## config.mk

```make
export PLATFORM = asap7
export DESIGN_NAME = add_mul_arbiter
export DESIGN_NICKNAME = d
export VERILOG_FILES = /design/src/rtl/add_mul_arbiter.sv
export SDC_FILE = /design/constraint.sdc
export NUM_CORES = 1
export LEC_CHECK = 0
export BUFFER_PORTS_ARGS = -buffer_cell BUFx2_ASAP7_75t_R
export CAP_MARGIN = 20
export CORE_MARGIN = 1.5
export CORE_UTILIZATION = 51
export CORNER = BC
export DETAILED_ROUTE_END_ITERATION = 8
export HOLD_SLACK_MARGIN = 8.0
export PLACE_DENSITY = 0.71
export RECOVER_POWER = 100
export SLEW_MARGIN = 20
export SYNTH_ARGS = -nofsm -noshare
export SYNTH_HDL_FRONTEND = slang
export SYNTH_SLANG_ARGS = --single-unit
```

## constraint.sdc

```tcl
# times in ps, capacitances in fF
create_clock -name clk_i -period 377 [get_ports clk_i]
set_clock_uncertainty 20 [all_clocks]
set_input_delay 75.4 -clock clk_i [delete_from_list [all_inputs] [get_ports clk_i]]
set_output_delay 75.4 -clock clk_i [all_outputs]
set_load 1 [all_outputs]
```

## src/rtl/add_mul_arbiter.sv

```systemverilog
// add_mul_arbiter: round-robin shared 4-bit add/multiply unit with valid/ready request and held response ports
// Ports: clk_i, reset_i (sync, active-high)
//   req0/req1: valid_i, op_i (0 add, 1 mul), a_i[3:0], b_i[3:0] in; ready_o out (combinational grant)
//   rsp: valid_o, data_o[7:0], id_o out (registered), ready_i in; busy_o out (registered, not IDLE)
// Build option: ADDMUL_FAST_MUL_EN selects a single-cycle combinational multiply instead of 4-cycle shift-add
module add_mul_arbiter (
  input  logic       clk_i,
  input  logic       reset_i,
  input  logic       req0_valid_i,
  input  logic       req0_op_i,
  input  logic [3:0] req0_a_i,
  input  logic [3:0] req0_b_i,
  output logic       req0_ready_o,
  input  logic       req1_valid_i,
  input  logic       req1_op_i,
  input  logic [3:0] req1_a_i,
  input  logic [3:0] req1_b_i,
  output logic       req1_ready_o,
  output logic       rsp_valid_o,
  input  logic       rsp_ready_i,
  output logic [7:0] rsp_data_o,
  output logic       rsp_id_o,
  output logic       busy_o
);
  typedef enum logic [1:0] {IDLE, EXEC, RESP} state_t;
  state_t state, state_n;
  logic last, accept, gnt, done, op, id;
  logic [3:0] a, b;
  logic [7:0] res;
`ifndef ADDMUL_FAST_MUL_EN
  logic [7:0] acc;
  logic [1:0] cnt;
`endif
  assign accept = req0_ready_o | req1_ready_o;
  assign gnt = req1_ready_o;
`ifdef ADDMUL_FAST_MUL_EN
  assign done = 1'b1;
  assign res = op ? {4'b0, a} * {4'b0, b} : {3'b0, {1'b0, a} + {1'b0, b}};
`else
  // res doubles as the next partial product while multiplying
  assign done = !op || cnt == 2'd3;
  assign res = op ? acc + (b[cnt] ? {4'b0, a} << cnt : 8'd0) : {3'b0, {1'b0, a} + {1'b0, b}};
`endif
  always_ff @(posedge clk_i)
    state <= reset_i ? IDLE : state_n;
  always_comb
    state_n = state == IDLE ? (accept ? EXEC : IDLE) :
              state == EXEC ? (done ? RESP : EXEC) :
              (rsp_ready_i ? IDLE : RESP);
  // the requester that did not win last time takes a tie
  always_comb begin
    req0_ready_o = !reset_i && state == IDLE && req0_valid_i && (!req1_valid_i || last);
    req1_ready_o = !reset_i && state == IDLE && req1_valid_i && (!req0_valid_i || !last);
  end
  always_ff @(posedge clk_i) begin
    if (reset_i) begin
      last <= 1'b1;
      rsp_valid_o <= 1'b0;
      rsp_data_o <= 8'd0;
      rsp_id_o <= 1'b0;
      busy_o <= 1'b0;
    end else begin
      busy_o <= state_n != IDLE;
      rsp_valid_o <= state_n == RESP;
      if (accept) begin
        op <= gnt ? req1_op_i : req0_op_i;
        a <= gnt ? req1_a_i : req0_a_i;
        b <= gnt ? req1_b_i : req0_b_i;
        id <= gnt;
        last <= gnt;
`ifndef ADDMUL_FAST_MUL_EN
        acc <= 8'd0;
        cnt <= 2'd0;
`endif
      end
      if (state == EXEC) begin
`ifndef ADDMUL_FAST_MUL_EN
        acc <= res;
        cnt <= cnt + 2'd1;
`endif
        if (done) begin
          rsp_data_o <= res;
          rsp_id_o <= id;
        end
      end
    end
  end
endmodule

```

==> results of run 1 <==
-- cell families after synthesis --
family	share of synthesized area (%)
compound gates	32.02
fa+ha+maj	3.277
xor+xnor	5.084
buf+inv	9.538
flops	27.73
simple gates	22.35
-- per-layer routing --
metal  share of wire [%]  global-route usage [%]  vias to the layer above  wire length (µm)
M7                     0                       0                        -                 0
M6                     0                       0                        0                 0
M5                   2.3                   1.793                        0                15
M4                    10                   2.987                       19                66
M3                    49                   12.92                      106               321
M2                    38                   13.94                     1342               247
M1                     -                       -                     1026                 -
-- cell type report --
class,count,area [µm²],area share (%)
flip-flops and latches,33,9.623,24.84
multi-input cells,190,21.77,56.19
inverters,41,1.852,4.780
clock buffers,6,0.5978,1.543
repair buffers,42,3.076,7.941
clock inverters,1,0.07290,0.1882
well taps,60,1.750,4.516
-- power by group through the flow --
| stage | logic (mW) | clock network [mW] | registers [mW] |
|---|---|---|---|
| 2_1_floorplan | 0.592 | 0 | 0.280 |
| 3_3_place_gp | 0.625 | 0 | 0.304 |
| 3_5_place_dp | 0.627 | 0 | 0.305 |
| 4_1_cts | 0.628 | 0.0850 | 0.299 |
| 5_1_grt | 0.650 | 0.0897 | 0.304 |
| 6_report | 0.624 | 0.0843 | 0.298 |
-- through the flow --
| stage | area (µm²) | hold slack (ps) | utilization (%) | power (mW) | setup WS [ps] |
|---|---|---|---|---|---|
| 6_report | 38.74 | 17.90 | 58.27 | 1.007 | 12.77 |
| 5_1_grt | 38.74 | 19.60 | 58.27 | 1.044 | 5.183 |
| 4_1_cts | 38.83 | 17.67 | 58.40 | 1.012 | 13.23 |
| 3_5_place_dp | 38.16 | 16.98 | 57.39 | 0.9319 | 9.660 |
| 3_3_place_gp | 38.16 | 16.44 | 57.39 | 0.9295 | 13.85 |
| 2_1_floorplan | 34.70 | 15.42 | - | 0.8713 | 33.18 |
-- sequential cells by signal, indices dropped and copies added (netlist names), 2 cells and up --
| signal | count |
|---|---|
| acc | 8 |
| a | 4 |
| b | 4 |
| rsp_data_o | 8 |
| state | 2 |
| cnt | 2 |
-- critical path, cell delays in order, from the launching register on --
cell      delay (ps)
DFFHQNx1          59
INVx3             20
OR4x1             33
OR2x2             21
FAx1              42
AO31x2            33
OAI21x1            7
OA33x2            28
OA211x2           31
OR3x2             30
AND5x1            21
OR3x1             18
-- worst max-delay path by stage --
stage           start             to  slack (ps)  depth (start not counted)
6_report       cnt[1]  rsp_data_o[6]          13                         11
4_1_cts        cnt[1]  rsp_data_o[6]          13                         11
3_3_place_gp   cnt[1]  rsp_data_o[6]          14                         11
3_5_place_dp   cnt[1]  rsp_data_o[6]          10                         11
5_1_grt        cnt[1]  rsp_data_o[6]           5                         11
2_1_floorplan  cnt[0]  rsp_data_o[6]          33                         13
-- layout by cell type (no fill, tap or decap), types with 4 or more instances in the layout --
cell type / instances
BUFx2: 46
INVx1: 38
DFFHQNx1: 33
NAND2x1: 21
OA21x2: 20
OA211x2: 17
AND2x2: 15
AO21x1: 13
AND3x1: 12
OR3x1: 10
OAI21x1: 9
XNOR2x2: 8
AO211x2: 7
NOR2x1: 7
OR2x2: 6
OR4x1: 5
MAJx2: 4
AO22x1: 4
==> qor.csv, run 1 <==
stage;metric;value;unit
status;outcome;finished clean;
power;NetSw;0.4162;mW
power;Leakage;23.98;nW
power;cell area power density;26000;mW/mm²
yosys;Post-Syn Nets;306;
clock_tree;post-CTS sizing;0;
yosys;most common cell in the synthesized netlist;INVx1;
finish;Antenna Cells;0;
route;wire length per cell;1.745;µm
route;ANT nets after route;0;
power;Clock Power Share;8.4;%
power;Worst IR Drop VDD;4749;µV
timing;Final Cycle Share;96.61;%
clock_tree;clock slew at reported path FFs;24;ps
critical_path;crit path kind;flip-flop to flip-flop;
yosys;Yosys reg bits;33;
placement;Placer Congestion;0.5598;
yosys;Yosys top cell area share;27.73;%
power;Sw Ratio;41.33;%
yosys;Yosys cell types;40;
critical_path;Max FO, Critical Path;10;
power;Seq pwr share;29.6;%
route;DR vias;2493;
clock_tree;postcts setup bufs;0;
finish;share of layout cells above drive strength 1;44.09;%
critical_path;critical path arrival;384;ps
power;Internal Power;0.5909;mW
route;DRC viols;0;
placement;PortBufs;35;
route;Vias/cell;6.684;
min_path;hold depth;1;
route;initial DRC count;80;
yosys;Syn. warnings;1;
yosys;Syn Area/Cell;0.1239;µm²
yosys;leading area contributor after synthesis;DFFHQNx1;
min_path;HP Class;flip-flop to flip-flop;
route;DRT Wirelength;651;µm
clock_tree;root buffer cell;BUFx2;
die;die area;126.5;µm²
global_routing;vias in the first global route;2279;
finish;Fillers;363;
yosys;Cells after Synth;280;
critical_path;FF-to-FF path depth;11;
yosys;sequential area share after synthesis;27.73;%
yosys;most area-consuming cells after synthesis;DFFHQNx1 28%, OA21x2 5.9%, OA211x2 5.7%, NAND2x1 5.3%, INVx1 4.8%;
clock_tree;CTS Buffer Depth;2;
min_path;min-delay src;id;
min_path;WHS Endpoint;id;
finish;Nets;339;
global_routing;Total Routing Usage GR;6.501;%
die;Starting Density;52.19;%
critical_path;worst path required time;397;ps
finish;Layout area overhead;11.64;%
placement;hpwl dp;530.6;µm
critical_path;R2R Setup Slk;13;ps
yosys;ys flop type;DFFHQNx1;
clock_tree;clock latency at the later pin of the worst-skew pair;39;ps
critical_path;Startpoint Class;flip-flop;
yosys;Netlist Area Pre-Place;34.70;µm²
flow_run;MaxCap Viol Count;0;
die;die height;11.25;µm
global_routing;first-pass GRT wire length;1061;µm
die;IO Pins;36;
timing;Tmin final;364.2;ps
critical_path;worst flop-to-flop path endpoint;rsp_data_o[6];
clock_tree;Num CTS Buffers;5;
timing;achievable frequency;2.746;GHz
critical_path;critical path capture point type;flip-flop;
yosys;most frequent cells after synthesis;38 x INVx1, 33 x DFFHQNx1, 21 x NAND2x1;
critical_path;FF-to-FF Start;cnt[1];
power;combinational fraction of design power;62.0;%
clock_tree;TritonCTS clock tree;done;
route;DR pass1 iterations;4;
finish;final std cells w/o fill;373;
timing;final setup vio count;0;
yosys;Async S/R FF share, synth;0;%
placement;Placed Cells;366;
timing;final setup TNS;0;ps
timing;final hold viol count;0;
timing;Slew headroom;73.69;%
clock_tree;H-Tree Depth;2;
timing;count of pins over their slew limit;0;
clock_tree;hold-fix buffers at CTS;0;
global_routing;gr ovfl total;0;
die;die width;11.25;µm
die;Core Box Area;66.48;µm²
timing;RSZ-0062 raised after global routing;no;
die;Row Count;30;
timing;Worst-Margin Slew;84.19;ps
clock_tree;CTS sink count;33;
global_routing;largest net degree at the start of global routing;21;
Note: power is estimated with default switching activity, not from simulation.
==> inputs of run 2 (changes only) <==
--- a/config.mk
+++ b/config.mk
@@ -14,6 +14,7 @@
 export HOLD_SLACK_MARGIN = 8.0
 export PLACE_DENSITY = 0.71
 export RECOVER_POWER = 100
+export REMOVE_ABC_BUFFERS = 1
 export SLEW_MARGIN = 20
 export SYNTH_ARGS = -nofsm -noshare
 export SYNTH_HDL_FRONTEND = slang
==> qor.csv, run 2 (same netlist as run 1, synthesis figures left out) <==
stage;metric;value;unit;change
status;outcome;finished clean;;unchanged
timing;Worst-Margin Slew;64.34;ps;was 84.19 ps
critical_path;worst path required time;397;ps;about the same
power;cell area power density;26150;mW/mm²;was 26000 mW/mm²
finish;final std cells w/o fill;379;;was 373
clock_tree;clock latency at the later pin of the worst-skew pair;39;ps;about the same
placement;DP Area;38.65;µm²;was 38.16 µm²
clock_tree;Num CTS Buffers;5;;unchanged
route;Vias/cell;6.583;;was 6.684
clock_tree;clock slew at reported path FFs;26;ps;was 24 ps
die;Starting Density;52.19;%;unchanged
critical_path;critical path arrival;371;ps;was 384 ps
timing;Slew headroom;79.89;%;was 73.69%
critical_path;FF-to-FF path depth;11;;unchanged
finish;biggest regs;acc x8, rsp_data_o x8;;unchanged
global_routing;largest net degree at the start of global routing;21;;unchanged
timing;achievable frequency;2.843;GHz;was 2.746 GHz
clock_tree;CTS sink count;33;;unchanged
placement;hpwl dp;525.7;µm;was 530.6 µm
timing;Tmin final;351.7;ps;was 364.2 ps
route;WL M2;244;µm;was 247 µm
finish;Nets;344;;was 339
timing;count of pins over their slew limit;0;;unchanged
clock_tree;hold-fix buffers at CTS;0;;unchanged
min_path;min-delay src;id;;unchanged
clock_tree;CTS Buffer Depth;2;;unchanged
finish;Antenna Cells;0;;unchanged
clock_tree;H-Tree Depth;2;;unchanged
placement;Placed Cells;371;;was 366
critical_path;critical path capture point type;flip-flop;;unchanged
finish;share of layout cells above drive strength 1;45.14;%;was 44.09%
clock_tree;root buffer cell;BUFx2;;unchanged
power;Leakage;24.53;nW;was 23.98 nW
route;ANT nets after route;0;;unchanged
min_path;HP Class;flip-flop to flip-flop;;unchanged
route;DR pass1 iterations;3;;was 4
critical_path;Buf+Inv Stages, Crit Path;2;;was 1
critical_path;FF-to-FF Start;cnt[1];;unchanged
min_path;hold depth;1;;unchanged
critical_path;CP max stage delay;54;ps;was 59 ps
route;M3 wire length;319;µm;was 321 µm
placement;Placer Congestion;0.5541;;was 0.5598
critical_path;worst path cell trace;INVx3, OR4x1, OR2x2, FAx1, BUFx2, AOI221x1, OA33x2, OA211x2, OR3x2, AND5x1, OR3x1;;was INVx3, OR4x1, OR2x2, FAx1, AO31x2, OAI21x1, OA33x2, OA211x2, OR3x2, AND5x1, OR3x1
finish;Fillers;363;;unchanged
timing;final setup vio count;0;;unchanged
route;wire length on M4;63;µm;was 66 µm
clock_tree;TritonCTS clock tree;done;;unchanged
finish;post-route cell area;39.31;µm²;was 38.74 µm²
finish;commonest non-fill, non-tap cell in the layout;BUFx2;;unchanged
timing;final hold viol count;0;;unchanged
critical_path;R2R Setup Slk;25;ps;was 13 ps
global_routing;gr ovfl total;0;;unchanged
timing;RSZ-0062 raised after global routing;no;;unchanged
placement;PortBufs;35;;unchanged
die;IO Pins;36;;unchanged
die;die width;11.25;µm;unchanged
critical_path;Max FO, Critical Path;10;;unchanged
route;initial DRC count;63;;was 80
finish;most frequent cells in the layout;47 x BUFx2, 38 x INVx1, 33 x DFFHQNx1;;was 46 x BUFx2, 38 x INVx1, 33 x DFFHQNx1
die;Row Count;30;;unchanged
timing;Final Cycle Share;93.30;%;was 96.61%
route;DRT Wirelength;644;µm;was 651 µm
global_routing;first-pass GRT wire length;1045;µm;was 1061 µm
power;Worst IR Drop VDD;4940;µV;was 4749 µV
clock_tree;post-CTS sizing;0;;unchanged
finish;Layout area overhead;13.28;%;was 11.64%
critical_path;crit path kind;flip-flop to flip-flop;;unchanged
critical_path;Startpoint Class;flip-flop;;unchanged
global_routing;vias in the first global route;2334;;was 2279
die;die area;126.5;µm²;unchanged
critical_path;Slowest cell on crit path;DFFHQNx1;;unchanged
route;DR vias;2495;;was 2493
die;Core Box Area;66.48;µm²;unchanged
route;DRC viols;0;;unchanged
min_path;WHS Endpoint;id;;unchanged
route;wire length per cell;1.699;µm;was 1.745 µm
critical_path;worst flop-to-flop path endpoint;rsp_data_o[6];;unchanged
die;die height;11.25;µm;unchanged
global_routing;Total Routing Usage GR;6.372;%;was 6.501%
critical_path;delay-heaviest family, CP;simple AND/OR/NAND/NOR gates;;unchanged
flow_run;MaxCap Viol Count;0;;unchanged
clock_tree;postcts setup bufs;0;;unchanged
-- run 2: changes by cell type in the layout (fill, tap and decap cells not counted) --
cell / before / now
INVx3: 2 / 1
INVx5: 0 / 1
BUFx3: 1 / 5
BUFx2: 46 / 47
BUFx4f: 0 / 1
-- run 2: stage by stage --
stage | power (mW) | hold slack [ps] | utilization (%) | setup WS [ps] | TNS, ps
after floorplan | 0.8424 | 15.50 | - | -4.704 | -6.193
after global placement | 0.9399 | 16.44 | 58.14 | 29.37 | 0
after detailed placement | 0.9430 | 16.37 | 58.14 | 24.11 | 0
after CTS | 1.034 | 17.30 | 59.36 | 27.03 | 0
after global routing | 1.062 | 18.95 | 59.12 | 16.42 | 0
final | 1.028 | 17.16 | 59.12 | 25.25 | 0
-- run 2: area by class of cell --
class / instances / area [µm²] / share of cell area (%)
inverters: 41 / 1.852 / 4.711
clock inverters: 1 / 0.1021 / 0.2596
repair buffers: 47 / 3.499 / 8.902
well taps: 60 / 1.750 / 4.451
clock buffers: 7 / 0.7144 / 1.818
flip-flops and latches: 33 / 9.623 / 24.48
multi-input cells: 190 / 21.77 / 55.38
-- run 2: per-layer routing --
layer  track usage, %  vias to the layer above  share of wire, %
M4              2.987                       20               9.8
M2              13.05                     1317                38
M3              13.17                      121                50
M7                  0                        -                 0
M6                  0                        0                 0
M5              1.726                        0               2.6
M1                  -                     1037                 -
-- run 2: worst max-delay path by stage --
stage	from	endpoint	cells after the start
global placement	cnt[1]	rsp_data_o[6]	11
finish	cnt[1]	rsp_data_o[6]	11
global route	cnt[1]	rsp_data_o[6]	11
floorplan	cnt[1]	rsp_data_o[6]	11
detailed placement	cnt[1]	rsp_data_o[6]	11
CTS	cnt[1]	rsp_data_o[6]	11
-- run 2: worst reg2reg max path: stages (launching register included) --
cell and delay, ps:
DFFHQNx1 54, INVx3 19, OR4x1 33, OR2x2 21, FAx1 34, BUFx2 25
AOI221x1 10, OA33x2 34, OA211x2 31, OR3x2 29, AND5x1 21, OR3x1 19
-- run 2: report_power, final --
| part | internal, mW | switching (mW) | leakage (nW) |
|---|---|---|---|
| Sequential | 0.223 | 0.0672 | 5.23 |
| Combinational | 0.340 | 0.303 | 18.7 |
| Clock | 0.0444 | 0.0509 | 0.614 |
| Total | 0.607 | 0.421 | 24.5 |
